## src/rtl/alu_seq_ctrl_if.sv

```systemverilog
// Bundle of command, load, ALU-side and result signals for alu_seq_ctrl.
// The slave modport is the controller's view; master is the view of whoever
// issues commands and consumes results (and also models the ALU).
interface alu_seq_ctrl_if #(
  parameter int NREG = 8,
  parameter int ERRW = 8
);
  localparam int AW = $clog2(NREG);

  // register-file load port
  logic          ld_en;
  logic [AW-1:0] ld_addr;
  logic [15:0]   ld_data;

  // command handshake
  logic          cmd_valid;
  logic          cmd_ready;
  logic          cmd_mode;
  logic [1:0]    cmd_op;
  logic [AW-1:0] cmd_ra;
  logic [AW-1:0] cmd_rb;
  logic [AW-1:0] cmd_rd;
  logic          cmd_wb;

  // ALU side
  logic [15:0]   alu_a;
  logic [15:0]   alu_b;
  logic          alu_mode;
  logic [1:0]    alu_op;
  logic [31:0]   alu_res;
  logic          alu_err;

  // result handshake and status
  logic          res_valid;
  logic          res_ready;
  logic [31:0]   res_data;
  logic          res_err;
  logic [AW-1:0] res_rd;
  logic [ERRW-1:0] err_cnt;

  modport slave (
    input  ld_en, ld_addr, ld_data,
    input  cmd_valid, cmd_mode, cmd_op, cmd_ra, cmd_rb, cmd_rd, cmd_wb,
    output cmd_ready,
    output alu_a, alu_b, alu_mode, alu_op,
    input  alu_res, alu_err,
    output res_valid, res_data, res_err, res_rd, err_cnt,
    input  res_ready
  );

  modport master (
    output ld_en, ld_addr, ld_data,
    output cmd_valid, cmd_mode, cmd_op, cmd_ra, cmd_rb, cmd_rd, cmd_wb,
    input  cmd_ready,
    input  alu_a, alu_b, alu_mode, alu_op,
    output alu_res, alu_err,
    input  res_valid, res_data, res_err, res_rd, err_cnt,
    output res_ready
  );
endinterface

```

## src/rtl/alu_seq_ctrl.sv

```systemverilog
// Sequential front end for the combinational 16-bit two-mode ALU.
// Accepts a command, drives operands from an internal register file for one
// ISSUE cycle, captures the ALU result, optionally writes the low half back,
// and holds the result until the consumer takes it.
module alu_seq_ctrl #(
  parameter int NREG = 8,
  parameter int ERRW = 8
) (
  input  logic clk,
  input  logic rst_n,
  alu_seq_ctrl_if.slave bus
);
  localparam int AW = $clog2(NREG);

  localparam logic [1:0] ST_IDLE  = 2'd0;
  localparam logic [1:0] ST_ISSUE = 2'd1;
  localparam logic [1:0] ST_RESP  = 2'd2;

  logic [1:0]      state_q, state_d;
  logic [15:0]     rf_q [NREG];
  logic [15:0]     rf_d [NREG];

  logic [AW-1:0]   rd_q;
  logic            wb_q;

  logic [15:0]     alu_a_q, alu_b_q;
  logic            alu_mode_q;
  logic [1:0]      alu_op_q;

  logic            cmd_ready_q;
  logic            res_valid_q;
  logic [31:0]     res_data_q;
  logic            res_err_q;
  logic [AW-1:0]   res_rd_q;
  logic [ERRW-1:0] err_cnt_q;

  logic            accept_s;
  logic            issue_s;
  logic            wb_fire_s;
  logic            err_sat_s;

  assign accept_s  = (state_q == ST_IDLE) && cmd_ready_q && bus.cmd_valid;
  assign issue_s   = (state_q == ST_ISSUE);
  assign wb_fire_s = issue_s && wb_q && !bus.alu_err;
  assign err_sat_s = (err_cnt_q == {ERRW{1'b1}});

  // Next-state logic for the IDLE -> ISSUE -> RESP sequence.
  always_comb begin
    state_d = state_q;
    case (state_q)
      ST_IDLE: begin
        if (accept_s) begin
          state_d = ST_ISSUE;
        end else begin
          state_d = ST_IDLE;
        end
      end
      ST_ISSUE: begin
        state_d = ST_RESP;
      end
      ST_RESP: begin
        if (bus.res_ready) begin
          state_d = ST_IDLE;
        end else begin
          state_d = ST_RESP;
        end
      end
      default: begin
        state_d = ST_IDLE;
      end
    endcase
  end

  // Next register-file contents: load first, writeback applied last so it wins a collision.
  always_comb begin
    rf_d = rf_q;
    if (bus.ld_en) begin
      rf_d[bus.ld_addr] = bus.ld_data;
    end else begin
      rf_d[bus.ld_addr] = rf_q[bus.ld_addr];
    end
    if (wb_fire_s) begin
      rf_d[rd_q] = bus.alu_res[15:0];
    end else begin
      rf_d[rd_q] = rf_d[rd_q];
    end
  end

  // FSM state and the handshake flags, which are registered decodes of the next state.
  always_ff @(posedge clk) begin
    if (!rst_n) begin
      state_q     <= ST_IDLE;
      cmd_ready_q <= 1'b0;
      res_valid_q <= 1'b0;
    end else begin
      state_q     <= state_d;
      cmd_ready_q <= (state_d == ST_IDLE);
      res_valid_q <= (state_d == ST_RESP);
    end
  end

  // Register file storage.
  always_ff @(posedge clk) begin
    if (!rst_n) begin
      for (int i = 0; i < NREG; i++) begin
        rf_q[i] <= 16'h0000;
      end
    end else begin
      rf_q <= rf_d;
    end
  end

  // Command capture. Operands are read through rf_d so that a load landing on
  // the accept edge is what the ALU sees; rf cannot change again until ISSUE ends.
  always_ff @(posedge clk) begin
    if (!rst_n) begin
      rd_q       <= {AW{1'b0}};
      wb_q       <= 1'b0;
      alu_a_q    <= 16'h0000;
      alu_b_q    <= 16'h0000;
      alu_mode_q <= 1'b0;
      alu_op_q   <= 2'b00;
    end else if (accept_s) begin
      rd_q       <= bus.cmd_rd;
      wb_q       <= bus.cmd_wb;
      alu_a_q    <= rf_d[bus.cmd_ra];
      alu_b_q    <= rf_d[bus.cmd_rb];
      alu_mode_q <= bus.cmd_mode;
      alu_op_q   <= bus.cmd_op;
    end else begin
      rd_q       <= rd_q;
      wb_q       <= wb_q;
      alu_a_q    <= alu_a_q;
      alu_b_q    <= alu_b_q;
      alu_mode_q <= alu_mode_q;
      alu_op_q   <= alu_op_q;
    end
  end

  // Result capture at the end of ISSUE; held stable through RESP.
  always_ff @(posedge clk) begin
    if (!rst_n) begin
      res_data_q <= 32'h0000_0000;
      res_err_q  <= 1'b0;
      res_rd_q   <= {AW{1'b0}};
    end else if (issue_s) begin
      res_data_q <= bus.alu_res;
      res_err_q  <= bus.alu_err;
      res_rd_q   <= rd_q;
    end else begin
      res_data_q <= res_data_q;
      res_err_q  <= res_err_q;
      res_rd_q   <= res_rd_q;
    end
  end

  // Saturating count of commands whose ALU result carried an error.
  always_ff @(posedge clk) begin
    if (!rst_n) begin
      err_cnt_q <= {ERRW{1'b0}};
    end else if (issue_s && bus.alu_err && !err_sat_s) begin
      err_cnt_q <= err_cnt_q + {{(ERRW-1){1'b0}}, 1'b1};
    end else begin
      err_cnt_q <= err_cnt_q;
    end
  end

  assign bus.cmd_ready = cmd_ready_q;
  assign bus.alu_a     = alu_a_q;
  assign bus.alu_b     = alu_b_q;
  assign bus.alu_mode  = alu_mode_q;
  assign bus.alu_op    = alu_op_q;
  assign bus.res_valid = res_valid_q;
  assign bus.res_data  = res_data_q;
  assign bus.res_err   = res_err_q;
  assign bus.res_rd    = res_rd_q;
  assign bus.err_cnt   = err_cnt_q;
endmodule

```

## src/flat_wrapper.sv

```systemverilog
// flat-port wrapper written by rule: the top's interface ports become plain ports
module alu_seq_ctrl_flat 
#(
  parameter int NREG = 8,
  parameter int ERRW = 8
)
  (clk, rst_n, bus_ld_en, bus_ld_addr, bus_ld_data, bus_cmd_valid, bus_cmd_mode, bus_cmd_op, bus_cmd_ra, bus_cmd_rb, bus_cmd_rd, bus_cmd_wb, bus_cmd_ready, bus_alu_a, bus_alu_b, bus_alu_mode, bus_alu_op, bus_alu_res, bus_alu_err, bus_res_valid, bus_res_data, bus_res_err, bus_res_rd, bus_err_cnt, bus_res_ready);
  alu_seq_ctrl_if #(.NREG(NREG), .ERRW(ERRW)) bus_i ();
  input  logic clk;
  input  logic rst_n;
  input wire logic [$bits(bus_i.ld_en)-1:0] bus_ld_en;
  input wire logic [$bits(bus_i.ld_addr)-1:0] bus_ld_addr;
  input wire logic [$bits(bus_i.ld_data)-1:0] bus_ld_data;
  input wire logic [$bits(bus_i.cmd_valid)-1:0] bus_cmd_valid;
  input wire logic [$bits(bus_i.cmd_mode)-1:0] bus_cmd_mode;
  input wire logic [$bits(bus_i.cmd_op)-1:0] bus_cmd_op;
  input wire logic [$bits(bus_i.cmd_ra)-1:0] bus_cmd_ra;
  input wire logic [$bits(bus_i.cmd_rb)-1:0] bus_cmd_rb;
  input wire logic [$bits(bus_i.cmd_rd)-1:0] bus_cmd_rd;
  input wire logic [$bits(bus_i.cmd_wb)-1:0] bus_cmd_wb;
  output wire logic [$bits(bus_i.cmd_ready)-1:0] bus_cmd_ready;
  output wire logic [$bits(bus_i.alu_a)-1:0] bus_alu_a;
  output wire logic [$bits(bus_i.alu_b)-1:0] bus_alu_b;
  output wire logic [$bits(bus_i.alu_mode)-1:0] bus_alu_mode;
  output wire logic [$bits(bus_i.alu_op)-1:0] bus_alu_op;
  input wire logic [$bits(bus_i.alu_res)-1:0] bus_alu_res;
  input wire logic [$bits(bus_i.alu_err)-1:0] bus_alu_err;
  output wire logic [$bits(bus_i.res_valid)-1:0] bus_res_valid;
  output wire logic [$bits(bus_i.res_data)-1:0] bus_res_data;
  output wire logic [$bits(bus_i.res_err)-1:0] bus_res_err;
  output wire logic [$bits(bus_i.res_rd)-1:0] bus_res_rd;
  output wire logic [$bits(bus_i.err_cnt)-1:0] bus_err_cnt;
  input wire logic [$bits(bus_i.res_ready)-1:0] bus_res_ready;
  assign bus_i.ld_en = bus_ld_en;
  assign bus_i.ld_addr = bus_ld_addr;
  assign bus_i.ld_data = bus_ld_data;
  assign bus_i.cmd_valid = bus_cmd_valid;
  assign bus_i.cmd_mode = bus_cmd_mode;
  assign bus_i.cmd_op = bus_cmd_op;
  assign bus_i.cmd_ra = bus_cmd_ra;
  assign bus_i.cmd_rb = bus_cmd_rb;
  assign bus_i.cmd_rd = bus_cmd_rd;
  assign bus_i.cmd_wb = bus_cmd_wb;
  assign bus_cmd_ready = bus_i.cmd_ready;
  assign bus_alu_a = bus_i.alu_a;
  assign bus_alu_b = bus_i.alu_b;
  assign bus_alu_mode = bus_i.alu_mode;
  assign bus_alu_op = bus_i.alu_op;
  assign bus_i.alu_res = bus_alu_res;
  assign bus_i.alu_err = bus_alu_err;
  assign bus_res_valid = bus_i.res_valid;
  assign bus_res_data = bus_i.res_data;
  assign bus_res_err = bus_i.res_err;
  assign bus_res_rd = bus_i.res_rd;
  assign bus_err_cnt = bus_i.err_cnt;
  assign bus_i.res_ready = bus_res_ready;
  alu_seq_ctrl #(.NREG(NREG), .ERRW(ERRW)) u_core (.clk(clk), .rst_n(rst_n), .bus(bus_i));
endmodule
```

## config.mk

```make
export PLATFORM = ihp-sg13g2
export DESIGN_NAME = alu_seq_ctrl_flat
export DESIGN_NICKNAME = d
export VERILOG_FILES = /design/src/rtl/alu_seq_ctrl_if.sv /design/src/rtl/alu_seq_ctrl.sv /design/src/flat_wrapper.sv
export SDC_FILE = /design/constraint.sdc
export NUM_CORES = 1
export LEC_CHECK = 0
export BUFFER_PORTS_ARGS = -buffer_cell sg13g2_buf_2
export CAP_MARGIN = 0
export CORE_MARGIN = 30
export CORE_UTILIZATION = 65
export CTS_BUF_LIST = sg13g2_buf_4 sg13g2_buf_8
export DETAILED_ROUTE_END_ITERATION = 12
export PLACE_DENSITY = 0.95
export SLEW_MARGIN = 20
export SYNTH_ARGS = -nofsm -noshare
export SYNTH_HDL_FRONTEND = slang
export SYNTH_SLANG_ARGS = --single-unit
```

## constraint.sdc

```tcl
create_clock -name clk -period 3.9 [get_ports clk]
set_clock_uncertainty 0.1 [all_clocks]
set_input_delay 0.39 -clock clk [delete_from_list [all_inputs] [get_ports clk]]
set_output_delay 0.39 -clock clk [all_outputs]
set_load 0.03 [all_outputs]
```

==> Word-level counts from Yosys, hierarchy flattened <==
Index checks and enable logic that the tools add are counted.
{ "totals": {"regBits": 215, "in_bits": 70, "output_inout_bits": 81, "wordCells": 73} }
{ "op_classes": {"add_sub_neg": 1, "order_cmp": 6, "eq_ne": 4, "muxes": 25, "bitwise_logic": 4, "reduce_logical": 12} }
{ "op_table": {"columns": ["op", "n"], "rows": [
  ["bitwise mux 128 bit", 4],
  ["two-way mux 128 bit", 2],
  ["binary-select mux 16 bit (select 3 bit)", 4],
  ["two-way mux 16 bit", 10],
  ["demux 16 bit (select 3 bit)", 2],
  [">= comparator 4 bit, second input constant", 4],
  ["NOT 3 -> 4 bit", 4],
  ["adder 8 x 1 -> 8 bit, second input constant", 1],
  ["equality test 8 bit, second input constant", 1],
  ["logical AND 1 bit", 8],
  ["less-than comparator 4 x 1 -> 1 bit, second input constant", 2],
  ["case mux 2 bit (3 select lines)", 1],
  ["equality test 2 bit, second input constant", 2],
  ["zero test 2 bit", 2],
  ["equality test 2 x 1 -> 1 bit, second input constant", 1],
  ["zero test 1 bit", 2],
  ["two-way mux 2 bit", 1],
  ["two-way mux 1 bit", 1]
]} }

==> Depth between registers and ports, before layout <==
Gate-level depths: netlist of run 1.
{ "depth": {"word_depth": 15, "mapped_depth": 10, "mapped_depth_nobuf": 8} }

==> Worst setup path after synthesis of run 1 <==
Ideal clock, no wire load.
{ "synth_timing": {"kind": "in2reg", "from": "input bus_ld_addr[2]", "to": "register u_core.alu_b_q[4] (netlist: u_core.bus.alu_b[4])", "setup_time_ns": 0.128, "arrival_time_ns": 1.426, "t_required_ns": 3.672, "path_slack_ns": 2.246, "path_stages": 10, "n_path_buf": 3, "path_cell_list": "buf_2 -> nor2_1 -> nand2_1 -> buf_2 -> buf_2 -> mux2_1 -> o21ai_1 -> a221oi_1 -> nand3_1 -> o21ai_1"} }
{ "synth_between": {"elab_chain_cells": 15, "word_cells_on_any_way": 21, "cone_classes": "order compare (2); mux (17); bitwise (1); reduce/logical (1)"} }
{ "synth_lines": {"columns": ["item", "line", "source"], "rows": [
  ["start, declared", "flat_wrapper.sv:12", "input wire logic [$bits(bus_i.ld_addr)-1:0] bus_ld_addr;"],
  ["NOT 3 -> 4 bit (implied by the code) *", "alu_seq_ctrl.sv:78, alu_seq_ctrl.sv:80", null],
  [">= comparator 4 bit (implied by the code) or less-than comparator 4 x 1 -> 1 bit (tied branches)", "alu_seq_ctrl.sv:78, alu_seq_ctrl.sv:80", null],
  ["logical AND 1 bit (implied by the code)", "alu_seq_ctrl.sv:78, alu_seq_ctrl.sv:80", null],
  ["two-way mux 16 bit (implied by the code)", "alu_seq_ctrl.sv:78, alu_seq_ctrl.sv:80", null],
  ["demux 16 bit (select 3 bit)", "alu_seq_ctrl.sv:78, alu_seq_ctrl.sv:80", null],
  ["bitwise mux 128 bit (on tied branches)", "alu_seq_ctrl.sv:80, alu_seq_ctrl.sv:78", null],
  ["two-way mux 128 bit *", "alu_seq_ctrl.sv:77", "if (bus.ld_en) begin"],
  ["binary-select mux 16 bit (select 3 bit)", "alu_seq_ctrl.sv:85", "rf_d[rd_q] = rf_d[rd_q];"],
  ["two-way mux 16 bit (implied by the code) (2 in series)", "alu_seq_ctrl.sv:85", null],
  ["bitwise mux 128 bit", "alu_seq_ctrl.sv:85", null],
  ["two-way mux 128 bit *", "alu_seq_ctrl.sv:82", "if (wb_fire_s) begin"],
  ["binary-select mux 16 bit (select 3 bit) *", "alu_seq_ctrl.sv:127", "alu_b_q <= rf_d[bus.cmd_rb];"],
  ["two-way mux 16 bit (implied by the code) * (2 in series)", "alu_seq_ctrl.sv:127", null],
  ["end signal, assigned", "alu_seq_ctrl.sv:127", null],
  ["end signal, assigned", "alu_seq_ctrl.sv:134", "alu_b_q <= alu_b_q;"],
  ["end, declared", "alu_seq_ctrl.sv:26", "logic [15:0] alu_a_q, alu_b_q;"]
]} }
Mark *: on every way between the ends. The rest lies on a longest branch, timed or not. The select of a mux whose other input is x is not followed.
A chain may end at the register's enable or synchronous reset.

==> Worst setup path in the final report of run 1 <==
{ "layout_timing": {"from": "register u_core.state_q[0]", "to": "register u_core.alu_b_q[6] (netlist: u_core.bus.alu_b[6])"} }
{ "layout_between": {"elab_chain_cells": 7, "word_cells_on_any_way": 10, "cone_classes": "eq/ne (1); mux (4); reduce/logical (5)"} }
{ "layout_lines": {"columns": ["item", "line", "source"], "rows": [
  ["start, declared", "alu_seq_ctrl.sv:19", "logic [1:0] state_q, state_d;"],
  ["start signal, assigned", "alu_seq_ctrl.sv:96", "state_q <= state_d;"],
  ["equality test 2 x 1 -> 1 bit", "alu_seq_ctrl.sv:43", "assign issue_s = (state_q == ST_ISSUE);"],
  ["logical AND 1 bit (2 in series)", "alu_seq_ctrl.sv:44", "assign wb_fire_s = issue_s && wb_q && !bus.alu_err;"],
  ["two-way mux 128 bit", "alu_seq_ctrl.sv:82", null],
  ["binary-select mux 16 bit (select 3 bit)", "alu_seq_ctrl.sv:127", null],
  ["two-way mux 16 bit (implied by the code) (2 in series)", "alu_seq_ctrl.sv:127", null]
]} }
Parallel ways exist; a longest one is shown, timed or not. The select of a mux whose other input is x is not followed.

==> results of run 1 <==
[worst max-delay path, delay by kind of cell, from the launching register on]
| family | cells | cell delay, ps |
|---|---|---|
| buffers and inverters | 2 | 470 |
| DFF | 1 | 210 |
| AOI/OAI and AO/OA | 3 | 470 |
| and+or+nand+nor | 4 | 950 |
[metal layers]
metal	vias up	wire (um)	track usage, %
Metal1	5682	-	-
Metal2	5680	26700	30.7
Metal3	1096	27700	20.9
Metal4	67	7490	1.68
Metal5	-	516	0.0563
[worst min-delay path by stage]
stage / slack (ps) / depth (start not counted) / end
after floorplan: 250 / 2 / u_core.bus.alu_b[14]$_SDFFE_PN0P_
after global placement: 180 / 2 / u_core.bus.alu_b[6]$_SDFFE_PN0P_
after detailed placement: 180 / 2 / u_core.bus.alu_a[14]$_SDFFE_PN0P_
after CTS: 170 / 3 / u_core.bus.res_data[17]$_SDFFE_PN0P_
after global routing: 150 / 3 / u_core.bus.alu_op[1]$_SDFFE_PN0P_
final: 180 / 3 / u_core.bus.res_data[21]$_SDFFE_PN0P_
[state kept, by name, indices dropped and copies added (netlist names)]
name,cells
u_core.rf_q,128
u_core.bus.res_data,32
u_core.bus.alu_a,16
u_core.bus.alu_b,16
u_core.bus.err_cnt,8
u_core.bus.res_rd,3
u_core.rd_q,3
u_core.bus.alu_op,2
u_core.bus.alu_mode,1
u_core.bus.cmd_ready,1
u_core.bus.res_err,1
u_core.bus.res_valid,1
u_core.state_q,1
u_core.wb_q,1
[kinds of logic after synthesis]
group,count (synthesis)
mux,145
buf+inv,183
other cells,1
simple gates,605
flops,214
compound gates,301
xor+xnor,6
[power by group]
group          total, W  internal (W)  switching [W]
clock network   0.00117      0.000625       0.000544
registers       0.00306       0.00305      0.0000186
logic          0.000432      0.000143       0.000289
[metrics by stage]
| step | setup slack, ps | power (W) | std cells | util, % | area [um^2] |
|---|---|---|---|---|---|
| after floorplan | 2250 | 0.00337 | 1668 | - | 24300 |
| after global placement | 1520 | 0.00349 | 1804 | 73.2 | 25300 |
| after detailed placement | 1430 | 0.00350 | 1804 | 73.2 | 25300 |
| after CTS | 1630 | 0.00464 | 1838 | 75.5 | 26100 |
| after global routing | 1410 | 0.00476 | 1838 | 75.5 | 26100 |
| final | 1560 | 0.00467 | 1838 | 75.5 | 26100 |
[layout by cell type, fill, tap and decap left out, types with 4 or more instances in the layout]
cell        n
nand3b_1    5
a22oi_1    46
nor2_1    189
o21ai_1   161
nand3_1    39
and3_1      4
buf_8      33
nand4_1    30
inv_1      31
a221oi_1   22
nor3_1     42
nor2b_1     9
buf_1     137
or2_1      24
mux2_1    143
a21oi_1    72
nand2b_1   67
xnor2_1     4
nand2_1   132
tiehi     214
and2_1     46
nor4_2      4
dfrbpq_1  214
buf_2     151
[final cells by class]
cell class	count	area (um^2)	share of cell area, %
Tie cell	214	1550	5.95
Clock inverter	1	7.26	0.0278
Inverter	31	169	0.646
Clock buffer	33	778	2.98
Multi-Input combinational cell	1057	10800	41.2
Timing Repair Buffer	288	2360	9.05
Sequential cell	214	10500	40.2
==> summary.txt, run 1 <==
First-pass GRT wire length -> 91500 um
Synth top area cells -> dfrbpq_1 46%, mux2_1 11%, o21ai_1 6.4%
Worst slew pin tran -> 958 ps
Period utilization -> 59.9%
Die area -> 61000 um^2
Cts hold-fix bufs -> 0
Hold Crit Start -> bus_alu_res[21]
Antenna cell count -> 0
Critical path's largest stage delay -> 300 ps
Fill cells -> 1434
Final Max Tran Viols -> 0
Min cycle time layout -> 2340 ps
Synth area leader -> dfrbpq_1
Well Taps -> 0
Fin. Hold Viols -> 0
CP max stage cell -> nor2b_1
Synth warn -> 1
Nets -> 1908
Prevailing post-synth register cell -> dfrbpq_1
# rows -> 49
Total track usage -> 13.0%
Critical path type -> flip-flop to flip-flop
Die Wd -> 247 um
CTS tree -> built
Core Area -> 34600 um^2
Mean Syn Cell Area -> 15.6 um^2
Detailed Route WL -> 62400 um
Die Y -> 247 um
Num ports -> 151
Area growth syn-to-layout -> 14.9%
Worst-path clk slew -> 30 ps
Critical path endpoint -> u_core.bus.alu_b[6]$_SDFFE_PN0P_
DRC Markers -> 0
Synth cell types -> 34
Hold Crit Class -> input pin to flip-flop
Post-CTS Setup Repair Bufs -> 0
Clk sinks -> 214
Buffers added on ports -> 150
CTS Buf Count -> 32
Final setup violation count -> 0
Starting density of the core -> 65.7%
Crit. Startpoint -> u_core.state_q[0]$_SDFF_PN0_
Share of the synthesized area in the top cell type -> 46.1%
Max clock buf depth -> 3
Max cap viols -> 0
CP endpoint kind -> flip-flop
Sequential share of the synthesized area -> 46.1%
Simple-gate area share of the yosys netlist -> 22.4%
Clock root buffer -> buf_8
Reg2Reg Depth -> 9
GRT overflow -> 0
XOR/XNOR Fraction of Synth Area -> 0.383%
Max-fanout violation count -> 0
Vias in the first global route -> 11900
Critical Path RT -> 3940 ps
Peak Freq -> 428 MHz
Status -> finished clean
Hold_ws -> 181 ps
Crit path DAT -> 2370 ps
Post-CTS sizing -> 0
Drt first-iter violations -> 1370
Maximum vdd drop -> 0.00249 V
Most frequent cell after synthesis -> dfrbpq_1
Compound-gate portion of the synthesized area -> 12.9%
Critical path launch point type -> flip-flop
Leak -> 689 nW
Post-detail-place hpwl -> 48000 um
Routed wire per std cell -> 34.0 um
CTS HTree Levels -> 2
Post-route ant nets -> 0
CP Cell Sequence -> nor2b_1 > nand3_1 > nor2_2 > buf_1 > buf_1 > o21ai_1 > a221oi_1 > nand3_1 > o21ai_1
Crit Reg-Reg Endpoint -> u_core.bus.alu_b[6]$_SDFFE_PN0P_
Detailed-router iteration count before antenna repair -> 5
Largest net degree at the start of global routing -> 9
Syn Inst Count -> 1455
Relative slew slack -> 61.8%
Top post-synthesis cells by count -> 214 x dfrbpq_1, 189 x nor2_1, 161 x o21ai_1
Reg-to-Reg Start -> u_core.state_q[0]$_SDFF_PN0_
Largest family of logic cells by synthesized area -> simple AND/OR/NAND/NOR gates
Antenna violations before repair -> 0
Vias per cell -> 6.81
Synth Cell Area -> 22700 um^2
Seq cells post-synth -> 214
Mux contribution to synthesized area -> 11.6%
CP max FO -> 7
TNS Setup -> 0 ps
RSZ-0062 raised after global routing -> no
Gpl congestion -> 0.582
R2r setup slk -> 1560 ps
Worst-Skew Late Latency -> 280 ps
Power Dens Cells -> 179 nW/um^2
Layout cell share with drive strength beyond 1 -> 10.8%
Vias -> 12500
(Power assumes the default switching activity.)
==> run 2: changes to the inputs <==
- CORE_UTILIZATION: 65 -> 55
- PLACE_DENSITY: 0.95 -> 0.91
- clock period: 3.9 -> 2 ns (I/O delays scaled with it)
==> run 2 against run 1 <==
  * Clock power rose by 97%
  * Combinational power rose by 100%
  * Register-to-register slack worse by 1400 ps
  * Core utilization is 9.5 points lower
  * Sequential power up 95%
  * Flip-flop and latch count stayed put
  * Non-clock buffer count up 58
  * Maximum frequency increased by 26%
  * Wire length is 0.75% higher
  * Hold slack worse by 160 ps
  * Critical path type unchanged
==> summary.txt, run 2 (synthesis gave the netlist of run 1 again) <==
Leak -> 1020 nW (+48%)
Detailed Route WL -> 62900 um (+0.75%)
Core Area -> 40700 um^2 (+18%)
Critical path launch point type -> flip-flop
Final Max Tran Viols -> 0 (unchanged)
Critical Path RT -> 2030 ps (-1910 ps)
Die Wd -> 263 um (+6.6%)
Starting density of the core -> 55.9% (-9.8 points)
Detailed-router iteration count before antenna repair -> 5 (unchanged)
Critical path's largest stage delay -> 260 ps (-40 ps)
Relative slew slack -> 77.9% (+16 points)
Power Dens Cells -> 341 nW/um^2 (+91%)
CP max FO -> 8 (+1)
Worst-path clk slew -> 30 ps (about the same)
CP endpoint kind -> flip-flop
Gpl congestion -> 0.587 (+0.93%)
CTS HTree Levels -> 2 (unchanged)
Clock root buffer -> buf_8
Buffers added on ports -> 150 (unchanged)
Final setup violation count -> 0 (unchanged)
Post-detail-place hpwl -> 48800 um (+1.7%)
Clock network fraction of total power -> 25.2% (about the same)
Die Y -> 263 um (+6.6%)
Hold_ws -> 22.1 ps (-159 ps)
Max-fanout violation count -> 0 (unchanged)
Metal4 wire len -> 7130 um (-4.8%)
Routed wire per std cell -> 33.2 um (-2.3%)
CP max stage cell -> nor2_2
Crit path DAT -> 1890 ps (-480 ps)
Clk sinks -> 214 (unchanged)
CP Cell Sequence -> nor2b_2 > nand3_1 > nor2_2 > o21ai_1 > a221oi_1 > nand4_1 > o21ai_1
Top delay family on crit path -> simple AND/OR/NAND/NOR gates
Maximum vdd drop -> 0.0119 V (+380%)
Max cap viols -> 0 (unchanged)
Metal3 WL -> 28000 um (+1.0%)
Worst slew pin tran -> 555 ps (-403 ps)
Fin. Hold Viols -> 0 (unchanged)
Largest register FFs -> 128 (unchanged)
Status -> finished clean
Antenna violations before repair -> 0 (unchanged)
Period utilization -> 92.7% (+33 points)
Drt first-iter violations -> 1160 (-15%)
CTS tree -> built
Area growth syn-to-layout -> 18.1%
TNS Setup -> 0 ps (unchanged)
Wire length on Metal2 -> 27400 um (+2.6%)
Max clock buf depth -> 3 (unchanged)
Commonest non-fill, non-tap cells in the layout -> 214 x dfrbpq_1, 214 x tiehi, 189 x nor2_1, 175 x buf_2, 161 x o21ai_1
DRC Markers -> 0 (unchanged)
CTS Buf Count -> 32 (unchanged)
RSZ-0062 raised after global routing -> no
First-pass GRT wire length -> 92200 um (+0.77%)
Vias -> 12400 (-1.2%)
Post-route ant nets -> 0 (unchanged)
Worst-Skew Late Latency -> 280 ps (about the same)
Vias per cell -> 6.53 (-4.2%)
Reg with most FFs -> u_core.rf_q
Well Taps -> 0 (unchanged)
Num ports -> 151 (unchanged)
# rows -> 53 (+8.2%)
Switching pwr -> 0.00168 W (+97%)
Largest net degree at the start of global routing -> 9 (unchanged)
Hold Crit Class -> input pin to flip-flop
Total track usage -> 11.7% (-1.4 points)
Logic pwr share -> 9.5% (+0.2 points)
Min cycle time layout -> 1850 ps (-482 ps)
Layout cell share with drive strength beyond 1 -> 12.2% (+1.4 points)
GRT overflow -> 0 (unchanged)
P_int -> 0.00747 W (+96%)
Worst Path Buf+Inv -> 0 (-2)
Vias in the first global route -> 12100 (+1.4%)
Die area -> 69300 um^2 (+14%)
Critical path type -> flip-flop to flip-flop
Cell mode on critical path -> o21ai_1
Switching Fraction -> 18.4% (+0.13 points)
Peak Freq -> 539 MHz (+26%)
Nets -> 1966 (+3.0%)
Antenna cell count -> 0 (unchanged)
Share of total power in sequential cells -> 65.3% (-0.4 points)
-- run 2: cell types whose count changed in the layout (fill, tap and decap cells not counted), sizes merged --
cell / change
dlygate4sd3: +20
buf: +38
-- run 2: final timing paths --
check	from	to	slack (ps)	cells after the start
max	u_core.state_q[0]$_SDFF_PN0_	u_core.bus.alu_a[10]$_SDFFE_PN0P_	150	7
min	bus_alu_res[0]	u_core.bus.res_data[0]$_SDFFE_PN0P_	20	3
max reg2reg	u_core.state_q[0]$_SDFF_PN0_	u_core.bus.alu_a[10]$_SDFFE_PN0P_	150	7
min reg2reg	u_core.bus.alu_b[5]$_SDFFE_PN0P_	u_core.bus.alu_b[5]$_SDFFE_PN0P_	180	2
-- run 2: repair_timing --
| item | CTS | global route |
|---|---|---|
| hold buffers | 20 | 0 |
| gates resized for setup | 0 | 4 |
| endpoints found under the setup margin | 0 | 20 |
| endpoints found under the hold margin | 20 | 0 |
| setup buffers | 0 | 2 |
-- run 2: power groups by stage --
stage	registers, W	clock network, W	logic, W
2_1_floorplan	0.00608	0	0.000484
3_3_place_gp	0.00603	0	0.000786
3_5_place_dp	0.00604	0	0.000806
4_1_cts	0.00598	0.00229	0.000835
5_1_grt	0.00598	0.00244	0.000932
6_report	0.00598	0.00231	0.000867
-- run 2: layout make-up --
class / instances / area [um^2]
clock buffers: 33 / 778
clock inverters: 1 / 7.26
fillers: 1936 / 13800
inverters: 31 / 169
multi-input cells: 1057 / 10800
flip-flops and latches: 214 / 10500
tie cells: 214 / 1550
repair buffers: 346 / 3080
-- run 2: through the flow --
step                      util (%)  setup slack (ps)  total power, W  std cells  instance area [um^2]
after floorplan                  -               496         0.00656       1668                 24300
after global placement        63.2               179         0.00682       1840                 25700
after detailed placement      63.2               106         0.00684       1840                 25700
after CTS                     65.9              80.6         0.00911       1894                 26800
after global routing          66.0              26.7         0.00935       1896                 26800
final                         66.0               145         0.00915       1896                 26800
-- run 2: routing by layer --
metal / GRT usage, % / part of all wire (%) / up-vias
Metal3: 18.6 / 44 / 973
Metal5: 0.0449 / 0.60 / -
Metal2: 27.3 / 44 / 5551
Metal1: - / - / 5801
Metal4: 1.70 / 11 / 47
-- run 2: worst min-delay path, stage by stage --
cell and delay, ps:
buf_2 70, nand2_1 30, a21oi_1 50
==> run 3: changes to the inputs <==
- CELL_PAD_IN_SITES_DETAIL_PLACEMENT: default -> 1
- CELL_PAD_IN_SITES_GLOBAL_PLACEMENT: default -> 1
- CORE_UTILIZATION: 55 -> 43
- PLACE_DENSITY: 0.91 -> 0.9
==> run 3 against run 2 <==
  * Design area up 0.62%
  * Core utilization down 14 points
  * Non-clock buffer count up 14
  * Worst setup slack worse by 76 ps
  * Sequential share of layout area down 0.23 points
  * Wire length up 15%
  * Critical path type unchanged
  * Register-to-register slack worse by 80 ps
  * Highest routed layer unchanged
  * Hold slack better by 9.1 ps
  * Flip-flop and latch count unchanged
  * Via count down 0.55%
==> summary.txt, run 3 (synthesis gave the netlist of run 1 again) <==
Status -> finished clean
Metal3 WL -> 33200 um (+19%)
Worst slew pin tran -> 410 ps (-145 ps)
Vias per cell -> 6.44 (-1.3%)
CTS Buf Count -> 32 (unchanged)
Most Used Layer, Global Route -> Metal2
Antenna cell count -> 0 (unchanged)
Placed cells -> 1847 (+0.38%)
Clk sinks -> 214 (unchanged)
Leak -> 1490 nW (+45%)
# rows -> 60 (+13%)
Largest net degree at the start of global routing -> 9 (unchanged)
Hold_ws -> 31.3 ps (+9.14 ps)
Largest register FFs -> 128 (unchanged)
GRT overflow -> 0 (unchanged)
Cell mode on critical path -> o21ai_1
Max clock buf depth -> 3 (unchanged)
Vias in the first global route -> 12700 (+5.4%)
Fin. Hold Viols -> 0 (unchanged)
Routing usage on Metal2 -> 25.1% (-2.3 points)
Nets -> 1980 (+0.71%)
Final Max Tran Viols -> 0 (unchanged)
Min cycle time layout -> 1930 ps (+75.7 ps)
Peak Freq -> 518 MHz (-3.9%)
Metal4 wire len -> 5540 um (-22%)
Fill cells -> 3668 (+89%)
Die Wd -> 290 um (+10%)
Well Taps -> 0 (unchanged)
Worst Path Buf+Inv -> 3 (+3)
Area growth syn-to-layout -> 18.8%
Max cap viols -> 0 (unchanged)
Commonest non-fill, non-tap cells in the layout -> 214 x tiehi, 213 x dfrbpq_1, 189 x nor2_1, 176 x buf_2, 161 x o21ai_1
Finished Layout Cells -> 1910 (+0.74%)
CP max stage cell -> dfrbpq_1
Antenna violations before repair -> 0 (unchanged)
Starting density of the core -> 43.7% (-12 points)
Reg with most FFs -> u_core.rf_q
CP max FO -> 8 (unchanged)
First-pass GRT wire length -> 103000 um (+12%)
Post-detail-place hpwl -> 54800 um (+12%)
Total track usage -> 10.9% (-0.80 points)
Period utilization -> 96.5% (+3.8 points)
Most common cell after layout, fill and taps aside -> tiehi
Maximum vdd drop -> 0.0129 V (+8.5%)
CP Cell Sequence -> buf_1 > nand2b_2 > nor4_2 > buf_8 > buf_2 > o21ai_1 > a22oi_1 > nand4_1 > o21ai_1
Power Dens Cells -> 341 nW/um^2 (+0.12%)
Clock root buffer -> buf_8
Routed wire per std cell -> 37.7 um (+14%)
Core Util, Final -> 51.9% (-14 points)
Critical Path RT -> 2020 ps (about the same)
Layout cell share with drive strength beyond 1 -> 12.6% (+0.38 points)
Crit path DAT -> 1950 ps (+60 ps)
Gpl congestion -> 0.565 (-3.7%)
Final setup violation count -> 0 (unchanged)
Detailed Route WL -> 72000 um (+15%)
Post-route ant nets -> 0 (unchanged)
Core Area -> 52000 um^2 (+28%)
Drt first-iter violations -> 904 (-22%)
Max-fanout violation count -> 0 (unchanged)
Worst-Skew Late Latency -> 280 ps (about the same)
Hold Crit Class -> input pin to flip-flop
Detailed-router iteration count before antenna repair -> 5 (unchanged)
Die Y -> 290 um (+10%)
Relative slew slack -> 83.6% (+5.8 points)
Num ports -> 151 (unchanged)
Critical path launch point type -> flip-flop
Worst-path clk slew -> 40 ps (about the same)
Wire length on Metal2 -> 33100 um (+21%)
Critical path type -> flip-flop to flip-flop
Top delay family on crit path -> compound AO/OA/AOI/OAI gates
Buffers added on ports -> 150 (unchanged)
Vias -> 12300 (-0.55%)
GRT Metal4 Usage -> 1.11% (-0.59 points)
DRC Markers -> 0 (unchanged)
CTS HTree Levels -> 2 (unchanged)
CP endpoint kind -> flip-flop
CTS tree -> built
Die area -> 84100 um^2 (+21%)
Metal3 usage -> 18.0% (-0.63 points)
Critical path's largest stage delay -> 250 ps (about the same)
==> run 3: cell types whose count changed in the layout (fill, tap and decap cells not counted) <==
cell,previous run,this run
buf_4,3,8
dfrbpq_1,214,213
buf_1,145,152
dfrbpq_2,0,1
dlygate4sd3_1,20,19
buf_8,36,38
buf_2,175,176
==> run 3: final timing paths <==
| path | from | slack, ps | endpoint | cells past startpoint |
|---|---|---|---|---|
| worst max register to register | u_core.rd_q[1]$_SDFFE_PN0P_ | 70 | u_core.bus.alu_b[15]$_SDFFE_PN0P_ | 9 |
| worst min register to register | u_core.bus.alu_b[3]$_SDFFE_PN0P_ | 190 | u_core.bus.alu_b[3]$_SDFFE_PN0P_ | 2 |
| worst max-delay path | u_core.rd_q[1]$_SDFFE_PN0P_ | 70 | u_core.bus.alu_b[15]$_SDFFE_PN0P_ | 9 |
| worst min-delay path | bus_alu_res[1] | 30 | u_core.bus.res_data[1]$_SDFFE_PN0P_ | 3 |
==> run 3: power breakdown <==
part / total, W / switching (W) / internal, W
Combinational: 0.000912 / 0.000596 / 0.000316
Clock: 0.00233 / 0.00111 / 0.00122
Sequential: 0.00598 / 0.0000376 / 0.00594
Total: 0.00922 / 0.00174 / 0.00747
==> run 3: cell type report <==
class	instances	area, um^2	area share [%]
Timing Repair Buffer	360	3240	12.0
Tie cell	214	1550	5.75
Multi-Input combinational cell	1057	10800	39.9
Clock inverter	1	7.26	0.0269
Clock buffer	33	778	2.88
Inverter	31	169	0.625
Sequential cell	214	10500	38.8
==> run 3: timing repair <==
item,in CTS,in global routing
hold buffers,19,0
endpoints found under the setup margin,0,25
resized for setup,0,7
endpoints found under the hold margin,19,0
setup buffers,0,11
==> run 3: layer usage <==
metal   vias to the layer above  part of all wire, %
Metal4                        9                  7.7
Metal2                     5857                   46
Metal1                     5842                    -
Metal5                        -                 0.26
Metal3                      596                   46
==> run 3: stage by stage <==
step / TNS, ps / cell area (um^2) / power, W / worst slack, ps
6_report: 0 / 27000 / 0.00922 / 69.6
4_1_cts: 0 / 26900 / 0.00917 / 42.9
2_1_floorplan: 0 / 24300 / 0.00656 / 496
3_3_place_gp: 0 / 25800 / 0.00685 / 94.9
5_1_grt: -204 / 27000 / 0.00943 / -60.6
3_5_place_dp: 0 / 25800 / 0.00688 / 7.89
==> run 3: worst min-delay path: stages <==
cell	delay, ps
buf_2	80
nand2_1	40
a21oi_1	50
